==> src/rtl/test_runner_pkg.sv <==
// Shared definitions for the fixture sequencer: state encodings, blink gap
// multiplier and the fixture index width helper.
package test_runner_pkg;

   typedef enum logic [2:0] {
      ST_WAIT = 3'd0,
      ST_ARM  = 3'd1,
      ST_BUSY = 3'd2,
      ST_NEXT = 3'd3,
      ST_DONE = 3'd4
   } state_t;

   // Dark gap between blink groups, in units of one blink phase.
   localparam int GAP_MULT = 4;

   function automatic int idx_w(input int n);
      return (n <= 2) ? 1 : $clog2(n);
   endfunction

endpackage

==> src/rtl/blink_code.sv <==
// Red blink code: i_count blinks (on/off phases of BLINK_CYCLES each), then a
// GAP_MULT*BLINK_CYCLES dark gap, repeating while i_en is high.
module blink_code
   import test_runner_pkg::*;
#(
   parameter int BLINK_CYCLES = 6_000_000,
   parameter int IDX_W        = 2
) (
   input  logic             i_clk,
   input  logic             i_rst_n,
   input  logic             i_en,
   input  logic [IDX_W:0]   i_count,
   output logic             o_led
);

   localparam int GAP_CYCLES = GAP_MULT * BLINK_CYCLES;
   localparam int CNT_W      = $clog2(GAP_CYCLES) + 1;
   localparam logic [CNT_W-1:0] PH_LAST  = CNT_W'(BLINK_CYCLES - 1);
   localparam logic [CNT_W-1:0] GAP_LAST = CNT_W'(GAP_CYCLES - 1);

   logic [CNT_W-1:0] cnt;
   logic [IDX_W:0]   n_blinks;
   logic             active;
   logic             in_gap;

   always_ff @(posedge i_clk or negedge i_rst_n) begin
      if (!i_rst_n) begin
         o_led    <= 1'b0;
         cnt      <= '0;
         n_blinks <= '0;
         active   <= 1'b0;
         in_gap   <= 1'b0;
      end else if (!i_en) begin
         o_led    <= 1'b0;
         cnt      <= '0;
         n_blinks <= '0;
         active   <= 1'b0;
         in_gap   <= 1'b0;
      end else if (!active) begin
         // First enabled cycle opens with an on-phase.
         active <= 1'b1;
         o_led  <= 1'b1;
         cnt    <= '0;
      end else if (o_led) begin
         if (cnt == PH_LAST) begin
            o_led <= 1'b0;
            cnt   <= '0;
         end else begin
            cnt <= cnt + 1'b1;
         end
      end else if (in_gap) begin
         if (cnt == GAP_LAST) begin
            in_gap <= 1'b0;
            o_led  <= 1'b1;
            cnt    <= '0;
         end else begin
            cnt <= cnt + 1'b1;
         end
      end else if (cnt == PH_LAST) begin
         cnt <= '0;
         if (n_blinks + 1'b1 == i_count) begin
            n_blinks <= '0;
            in_gap   <= 1'b1;
         end else begin
            n_blinks <= n_blinks + 1'b1;
            o_led    <= 1'b1;
         end
      end else begin
         cnt <= cnt + 1'b1;
      end
   end

endmodule

==> config.mk <==
export PLATFORM = ihp-sg13g2
export DESIGN_NAME = blink_code
export DESIGN_NICKNAME = d
export VERILOG_FILES = /design/src/rtl/test_runner_pkg.sv /design/src/rtl/blink_code.sv
export SDC_FILE = /design/constraint.sdc
export NUM_CORES = 1
export LEC_CHECK = 0
export ABC_AREA = 1
export BUFFER_PORTS_ARGS = -buffer_cell sg13g2_buf_2
export CAP_MARGIN = 20
export CORE_ASPECT_RATIO = 0.9
export CORE_UTILIZATION = 36
export CTS_CLUSTER_DIAMETER = 60
export DETAILED_ROUTE_END_ITERATION = 12
export SLEW_MARGIN = 0
export SYNTH_ARGS = -nofsm -noshare
export SYNTH_HDL_FRONTEND = slang
export SYNTH_SLANG_ARGS = --single-unit
==> constraint.sdc <==
create_clock -name i_clk -period 3.7 [get_ports i_clk]
set_clock_uncertainty 0.2 [all_clocks]
set_input_delay 0.37 -clock i_clk [delete_from_list [all_inputs] [get_ports i_clk]]
set_output_delay 0.37 -clock i_clk [all_outputs]
set_load 0.01 [all_outputs]
==> results of run 1 <==
[stage by stage]
| step | setup slack [ns] | util | std cells |
|---|---|---|---|
| 5_1_grt | 1.28 | 0.408 | 230 |
| 6_report | 1.52 | 0.408 | 230 |
| 4_1_cts | 1.54 | 0.408 | 230 |
| 2_1_floorplan | 1.90 | - | 211 |
| 3_5_place_dp | 1.57 | 0.392 | 221 |
| 3_3_place_gp | 1.70 | 0.392 | 221 |
[worst reg2reg max path, stage delays in order (launching register included)]
cell and delay, ns:
dfrbpq_1 0.21, nand3_1 0.15, nor3_2 0.14, nand4_1 0.25, nor3_2 0.28, nand4_1 0.35
nor3_2 0.19, nand3_1 0.13, nand2_1 0.06, nor2b_2 0.10
[synthesized netlist by cell type]
cell type  count  area, µm²
inv_1         33        180
dfrbpq_1      32       1570
nand2_1       29        210
nor2_1        27        196
nor3_1        22        200
nor4_1        11        120
a21oi_1        9       81.6
nand4_1        9       98.0
nand3_1        7       63.5
o21ai_1        7       63.5
xnor2_1        5       72.6
nor3_2         4       65.3
nor2b_1        3       27.2
a22oi_1        2       21.7
and2_1         2       18.1
inv_2          1       7.26
nand2_2        1       10.9
nand2b_1       1       9.07
nand3b_1       1       12.7
nor2_2         1       10.9
nor2b_2        1       12.7
nor4_2         1       21.8
or2_1          1       9.07
xor2_1         1       14.5
[final cells by class]
cell class,instances,area [µm²]
sequential,32,1570
fill,510,4800
timing repair buffer,10,83.5
inverter,34,187
multi-input combinational,145,1340
clock buffer,9,131
[how the worst min path moves through the flow]
stage / from / slack [ns] / endpoint
floorplan: cnt[0] / 0.06 / cnt[0]
CTS: i_en / 0.05 / active
global route: i_en / 0.04 / active
finish: i_en / 0.06 / active
global placement: cnt[0] / 0.07 / cnt[0]
detailed placement: cnt[0] / 0.08 / cnt[0]
[metal layers]
layer | routed length (µm) | global-route usage | vias to the layer above
Metal5 | 13 | 0 | -
Metal4 | 150 | 0 | 2
Metal3 | 2200 | 0.0714 | 21
Metal2 | 2570 | 0.118 | 645
Metal1 | - | - | 770
[kinds of logic after synthesis]
logic type,after synthesis,share of synthesized area
and+or+nand+nor,121,0.351
xor gates and xnor gates,6,0.0282
DFF,32,0.507
buffers and inverters,34,0.0604
AOI/OAI and AO/OA,18,0.0539
[sequential cells by signal, summed over array words and instances (netlist names)]
register and count:
in_gap 1, cnt 26, o_led 1, active 1, n_blinks 3
[power groups by stage]
stage	sequential, mW	combinational (mW)	clock [mW]
detailed placement	0.477	0.0178	0
finish	0.472	0.0174	0.166
global placement	0.477	0.0179	0
floorplan	0.477	0.00737	0
global route	0.472	0.0197	0.186
CTS	0.472	0.0178	0.170
==> summary.txt, run 1 <==
Power and ir drop
  – Worst vdd ir: 0.00116 V
  – Clock share of power: 0.254
  – Lkg Pwr: between 300 and 400 nW
  – Sequential fraction of design power: 0.720
  – Int Power: roughly 0.56 mW
  – NetSw: 0.0910 mW
  – Pwr dens: just under 200 mW/mm²
  – Overall power: 0.656 mW
  – Combinational share of power: 0.027
  – Switching Fraction: 0.139

Timing
  – Final hold slack: around 0.063 ns
  – Relative slew slack: 0.841
  – Max-slew violation count: 0
  – Setup TNS: 0 ns
  – Peak Freq: approximately 0.46 GHz
  – RSZ-0062 raised after global routing: false
  – Final setup viols: 0
  – Worst slew pin tran: about 0.40 ns
  – Final hold vios: 0
  – Min Tclk post-route: about 2.2 ns
  – Final period util: 0.589
  – Max-fanout violation count: 0

Clock network
  – Clock Tree Buf Depth: 2
  – Clock transition at path regs: approximately 0.040 ns
  – CTS Hold Bufs: 0
  – Skew-Pair Late Insertion Delay: ~0.22 ns
  – Clock root buffer: buf_4
  – H-tree depth: 3
  – Total CTS buffers: 9
  – CTS tree: built
  – Postcts setup bufs: 0
  – Post-CTS sizing: 0
  – CTS sink cnt: 32

Min path
  – Cells on Worst Hold Path: 1
  – HP Class: in2reg

Synth
  – Seq cells post-synth: 32
  – Synth warnings: 1
  – Avg Cell Area, Syn: about 15 µm²
  – Syn Std Cell Area: around 0.0031 mm²
  – Cell variety after synth: 24
  – Net Count, Synth: 217
  – Sequential-to-total area share from yosys stat: 0.507
  – Cells after Synth: about 210

Global route
  – Gr usage total: 0.0462
  – Vias in the first global route: between 1,000 and 1,500
  – Global route overflow: 0
  – Largest net degree at the start of global routing: 9
  – First-pass GRT wire length: approximately 8.4 mm
  – Initial antenna violation count: 0

Status
  – Status: complete, no violations

Worst setup path
  – Family with the most delay on the worst path: simple AND/OR/NAND/NOR gates
  – Critical Path Source: cnt[0]
  – Startpoint Class: register
  – Crit Path Category: reg2reg
  – Worst path most repeated cell: nor3_2
  – Reg2reg path depth: 9
  – WP data arrival: about 2.1 ns
  – CP Max Fanout: 6
  – Worst r2r src: cnt[0]
  – Setup crit end: cnt[24]
  – Critical path required time: 3.60 ns
  – Critical path's slowest cell: nand4_1
  – R2R Setup Slk: 1.52 ns
  – R2R Path End: cnt[24]
  – Highest cell delay on the worst timing path: around 0.35 ns
  – Critical path depth: 9
  – Critical path endpoint category: register
  – Worst path cell trace: nand3_1 -> nor3_2 -> nand4_1 -> nor3_2 -> nand4_1 -> nor3_2 -> nand3_1 -> nand2_1 -> nor2b_2
  – Worst path bufs/invs: 0

Route
  – Via/cell ratio: roughly 6.3
  – Routed WL per cell: 21.5 µm
  – Total Routed Length: about 5 mm
  – DR pass1 iterations: 4
  – DR vias: ~1,400
  – Initial DRC count: between 90 and 100
  – DRT antenna net count: 0
  – # DRC: 0

Cells and area
  – Antenna Cells: 0
  – Nets: around 240
  – Most frequent cells in the layout: inv_1 (33), dfrbpq_1 (32), nand2_1 (29), nor2_1 (27), nor3_1 (22)
  – Cell area after layout: about 0.0033 mm²
  – Most common cell after layout, fill and taps aside: inv_1
  – Area delta synth->final: 6.92%
  – Share of cells above drive strength 1: 0.104

Placed design
  – Port buffer count: 6
  – Placed instance area: roughly 0.0032 mm²
  – Detailed placement HPWL: between 3 and 4 mm
  – GP Congestion: between 0.4 and 0.5

Floorplan
  – Die X: roughly 130 µm
  – Num ports: 7
  – Initial core utilization: 0.382
  – Core ar.: 0.00810 mm²
  – # Taps: 0
  – Die Height: ~120 µm
  – Die Area: approximately 0.016 mm²
  – # rows: 22

Run
  – Max-cap violations: 0
(Power assumes the default switching activity.)
==> run 2: changes to the inputs <==
clock period = 2.25 ns   (was 3.7 ns; I/O delays follow)
==> summary.txt, run 2 (synthesis gave the netlist of run 1 again) <==
Status
  – Status: complete, no violations

Global route
  – Largest net degree at the start of global routing: 9 (unchanged)
  – Vias in the first global route: 1,516 (+3.2%)
  – Initial antenna violation count: 0 (unchanged)
  – Global route overflow: 0 (unchanged)
  – Gr usage total: 0.0457 (-0.000431)
  – First-pass GRT wire length: 8.35 mm (unchanged)

Clock network
  – Clock transition at path regs: 0.04 ns (about the same)
  – Skew-Pair Late Insertion Delay: 0.22 ns (about the same)
  – H-tree depth: 3 (unchanged)
  – Clock root buffer: buf_4
  – CTS tree: built
  – Total CTS buffers: 9 (unchanged)
  – Clock Tree Buf Depth: 2 (unchanged)
  – CTS sink cnt: 32 (unchanged)

Worst setup path
  – Worst r2r src: cnt[0]
  – Crit Path Category: reg2reg
  – Setup crit end: cnt[24]
  – Reg2reg path depth: 9 (unchanged)
  – WP data arrival: 1.94 ns (-0.14 ns)
  – R2R Setup Slk: 0.22 ns (-1.30 ns)
  – Critical path endpoint category: register
  – Critical Path Source: cnt[0]
  – Startpoint Class: register
  – CP Max Fanout: 6 (unchanged)
  – Critical path required time: 2.16 ns (-1.44 ns)
  – R2R Path End: cnt[24]

Route
  – DRT antenna net count: 0 (unchanged)
  – Routed WL per cell: 21.1 µm (-1.7%)
  – DR vias: 1,475 (+2.6%)
  – Total Routed Length: 4.98 mm (+0.91%)
  – DR pass1 iterations: 4 (unchanged)
  – # DRC: 0 (unchanged)
  – Initial DRC count: 154 (+59%)
  – Via/cell ratio: 6.25 (about the same)

Floorplan
  – Core ar.: 0.00810 mm² (unchanged)
  – Die Area: 0.0163 mm² (unchanged)
  – Die Height: 123 µm (unchanged)
  – Initial core utilization: 0.382 (unchanged)
  – Num ports: 7 (unchanged)
  – # rows: 22 (unchanged)
  – # Taps: 0 (unchanged)
  – Die X: 133 µm (unchanged)

Cells and area
  – Most common cell after layout, fill and taps aside: inv_1
  – Number of flip-flops in the largest register: 26 (unchanged)
  – Regs by FF count: cnt x26, n_blinks x3
  – Multi-input logic area: 0.00135 mm² (+0.54%)
  – Most frequent cells in the layout: inv_1 (33), dfrbpq_1 (32), nand2_1 (29), nor2_1 (27), nor3_1 (21)
  – Reg area: 0.00157 mm² (unchanged)
  – Antenna Cells: 0 (unchanged)
  – Fill cell count: 520 (+2.0%)
  – Largest Register: cnt
  – Area delta synth->final: 8.91%
  – Share of cells above drive strength 1: 0.110 (+0.00582)
  – Nets: 244 (+2.5%)

Min path
  – HP Class: in2async

Timing
  – Final hold slack: 0.0461 ns (-0.0165 ns)
  – Relative slew slack: 0.873 (+0.0318)
  – Setup TNS: 0 ns (unchanged)
  – RSZ-0062 raised after global routing: false
  – Final setup viols: 0 (unchanged)
  – Final hold vios: 0 (unchanged)
  – Final period util: 0.903 (+0.314)
  – Min Tclk post-route: 2.03 ns (-0.148 ns)
  – Peak Freq: 0.492 GHz (+7.3%)
  – Max-slew violation count: 0 (unchanged)
  – Max-fanout violation count: 0 (unchanged)
  – Worst slew pin tran: 0.318 ns (-0.0799 ns)

Power and ir drop
  – Worst vdd ir: 0.00187 V (+62%)
  – Lkg Pwr: 303 nW (-2.1%)
  – Overall power: 1.08 mW (+65%)
  – Pwr dens: 320 mW/mm² (+62%)

Placed design
  – Port buffer count: 6 (unchanged)
  – Detailed placement HPWL: 3.78 mm (-1.7%)
  – GP Congestion: 0.446 (-1.3%)

Run
  – Max-cap violations: 0 (unchanged)
-- run 2: worst min path at each step --
stage / startpoint / to / depth (start not counted)
2_1_floorplan: i_en / active / 0
3_3_place_gp: cnt[0] / cnt[0] / 1
3_5_place_dp: cnt[0] / cnt[0] / 1
4_1_cts: i_rst_n / cnt[18] / 1
5_1_grt: i_rst_n / cnt[18] / 1
6_report: i_rst_n / cnt[14] / 1
-- run 2: critical path, cell delays in order (launching register included) --
cell and delay [ns]:
dfrbpq_1 0.20, nand3_1 0.15, nor3_2 0.15, nand4_1 0.25, nor3_2 0.23, nand4_1 0.26, nor3_2 0.20, nand3_1 0.13
nand2_1 0.06, nor2b_2 0.09
-- run 2: area by class of cell --
type	instances	share of cell area
Clock buffer	9	0.0388
Timing Repair Buffer	16	0.0409
Inverter	34	0.0555
Multi-Input combinational cell	145	0.400
Sequential cell	32	0.465
-- run 2: power breakdown --
part | switching [mW] | internal, mW
clock network | 0.127 | 0.146
logic | 0.0200 | 0.0104
registers | 0.00287 | 0.773
total | 0.150 | 0.929
-- run 2: stage by stage --
step                instance area [µm²]  std cells  utilization  setup slack (ns)
floorplan                          3090        211            -             0.445
global placement                   3190        222        0.393             0.290
detailed placement                 3190        222        0.393             0.205
CTS                                3330        232        0.411             0.203
global route                       3370        236        0.416            0.0277
finish                             3370        236        0.416             0.218
-- run 2: what timing repair did --
item / 4_1_cts / 5_1_grt
endpoints found under the hold margin: 3 / 0
hold buffers: 1 / 0
setup endpoints to repair: 0 / 4
setup buffers: 0 / 4
resized for setup: 0 / 1
-- run 2: metal layers --
| layer | up-vias | track usage | wire (µm) |
|---|---|---|---|
| Metal3 | 34 | 0.0747 | 2300 |
| Metal1 | 785 | - | - |
| Metal5 | - | 0 | 0 |
| Metal4 | 0 | 0 | 181 |
| Metal2 | 656 | 0.112 | 2500 |
==> run 3: changes to the inputs <==
CORE_UTILIZATION = 60   (was 36)
PLACE_DENSITY = 0.81   (was not set)
==> summary.txt, run 3 (synthesis gave the netlist of run 1 again) <==
Status
  – Status: complete, no violations

Cells and area
  – Multi-input logic area: 0.00134 mm² (-0.54%)
  – Nets: 244 (unchanged)
  – Area delta synth->final: 8.68%
  – Final Non-Filler Cells: 236 (unchanged)
  – Share of cells above drive strength 1: 0.106 (-0.00424)
  – Antenna Cells: 0 (unchanged)
  – Reg area: 0.00157 mm² (unchanged)
  – Most common cell after layout, fill and taps aside: inv_1
  – Regs by FF count: cnt x26, n_blinks x3
  – Number of flip-flops in the largest register: 26 (unchanged)
  – Most frequent cells in the layout: inv_1 (33), dfrbpq_1 (32), nand2_1 (29), nor2_1 (27), nor3_1 (22)
  – Largest Register: cnt
  – Fill cell count: 254 (-51%)
  – Fin util: 0.694 (+0.278)

Worst setup path
  – WP data arrival: 1.91 ns (-0.03 ns)
  – Worst r2r src: cnt[0]
  – R2R Path End: cnt[24]
  – Reg2reg path depth: 10 (+1)
  – Critical path required time: 2.15 ns (about the same)
  – Crit Path Category: reg2reg
  – CP Max Fanout: 6 (unchanged)
  – Critical path endpoint category: register
  – R2R Setup Slk: 0.24 ns (+0.02 ns)
  – Startpoint Class: register

Timing
  – Final hold slack: 0.0229 ns (-0.0232 ns)
  – Max-slew violation count: 0 (unchanged)
  – Final hold vios: 0 (unchanged)
  – Relative slew slack: 0.866 (-0.00745)
  – Final setup viols: 0 (unchanged)
  – Final worst slack: 0.241 ns (+0.0224 ns)
  – RSZ-0062 raised after global routing: false
  – Peak Freq: 0.498 GHz (+1.1%)
  – Final period util: 0.893 (-0.00996)
  – Setup TNS: 0 ns (unchanged)
  – Min Tclk post-route: 2.01 ns (-0.0224 ns)
  – Max-fanout violation count: 0 (unchanged)
  – Worst slew pin tran: 0.337 ns (+0.0187 ns)

Route
  – DR vias: 1,515 (+2.7%)
  – Wire length on Metal2: 2.62 mm (+4.6%)
  – Metal4 routed WL: 328 µm (+81%)
  – Metal3 wire len: 2.18 mm (-5.2%)
  – DRT antenna net count: 0 (unchanged)
  – DR pass1 iterations: 4 (unchanged)
  – Total Routed Length: 5.12 mm (+2.9%)
  – Initial DRC count: 105 (-32%)
  – Via/cell ratio: 6.42 (+2.7%)
  – # DRC: 0 (unchanged)
  – Routed WL per cell: 21.7 µm (+2.9%)

Floorplan
  – # Taps: 0 (unchanged)
  – Core ar.: 0.00484 mm² (-40%)
  – Num ports: 7 (unchanged)
  – Die Height: 103 µm (-16%)
  – Die Area: 0.0114 mm² (-30%)
  – Die X: 111 µm (-17%)
  – # rows: 17 (-23%)
  – Initial core utilization: 0.639 (+0.257)

Clock network
  – Total CTS buffers: 9 (unchanged)
  – Clock transition at path regs: 0.04 ns (about the same)
  – Clock Tree Buf Depth: 2 (unchanged)
  – CTS sink cnt: 32 (unchanged)
  – Clock root buffer: buf_4
  – CTS tree: built
  – H-tree depth: 3 (unchanged)
  – Skew-Pair Late Insertion Delay: 0.21 ns (about the same)

Min path
  – HP Class: in2async

Placed design
  – Post-Place Setup Slack: 0.231 ns (+0.0264 ns)
  – GP Congestion: 0.491 (+10%)
  – Detailed placement HPWL: 4.03 mm (+6.7%)
  – Port buffer count: 6 (unchanged)
  – Placed Cells: 222 (unchanged)

Power and ir drop
  – Lkg Pwr: 102 nW (-66%)
  – Pwr dens: 319 mW/mm² (-0.54%)
  – Worst vdd ir: 0.00300 V (+60%)

Global route
  – Gr usage total: 0.0687 (+0.0230)
  – Initial antenna violation count: 0 (unchanged)
  – Largest net degree at the start of global routing: 9 (unchanged)
  – Global route overflow: 0 (unchanged)
  – Vias in the first global route: 1,511 (-0.33%)
  – First-pass GRT wire length: 8.65 mm (+3.5%)

Run
  – Max-cap violations: 0 (unchanged)
-- run 3: cell count changes in the layout (fill, tap and decap cells not counted) --
cell	change
nor3_1	+1
nor3_2	-1
-- run 3: routing by layer --
layer | GRT usage | up-vias | share of wire
Metal1 | - | 784 | -
Metal2 | 0.176 | 672 | 0.51
Metal3 | 0.102 | 59 | 0.42
Metal4 | 0.00757 | 0 | 0.064
Metal5 | 0 | - | 0
-- run 3: timing repair --
action                                 CTS  global route
setup endpoints to repair                0             4
setup buffers                            0             4
hold buffers                             1             0
gates resized for setup                  0             0
endpoints found under the hold margin    3             0
-- run 3: worst max-delay path: stages (launching register included) --
cell      delay, ns
dfrbpq_1       0.21
nand3_1        0.14
nor3_2         0.16
nand4_1        0.13
buf_2          0.12
nor3_2         0.20
nand4_1        0.27
nor3_2         0.18
nand3_1        0.13
nand2_1        0.05
nor2b_2        0.09
-- run 3: how the worst max path moves through the flow --
stage,start,to,slack [ns],depth (start not counted)
after floorplan,cnt[0],cnt[24],0.45,9
after global placement,cnt[0],cnt[24],0.33,9
after detailed placement,cnt[0],cnt[24],0.23,9
after CTS,cnt[0],cnt[24],0.21,9
after global routing,cnt[0],cnt[24],0.06,10
final,cnt[0],cnt[24],0.24,10
-- run 3: area by class of cell --
class,instances,area share
Timing Repair Buffer,16,0.0410
Sequential cell,32,0.466
Inverter,34,0.0556
Multi-Input combinational cell,145,0.398
Clock buffer,9,0.0389
-- run 3: stage by stage --
| step | total power [mW] | area (µm²) |
|---|---|---|
| after CTS | 1.08 | 3330 |
| after global placement | 0.812 | 3180 |
| after floorplan | 0.796 | 3090 |
| after global routing | 1.10 | 3360 |
| after detailed placement | 0.813 | 3180 |
| final | 1.07 | 3360 |
-- run 3: power by group --
group          switching (mW)  internal, mW
clock                   0.119         0.146
combinational          0.0196        0.0102
sequential            0.00326         0.773
total                   0.142         0.929
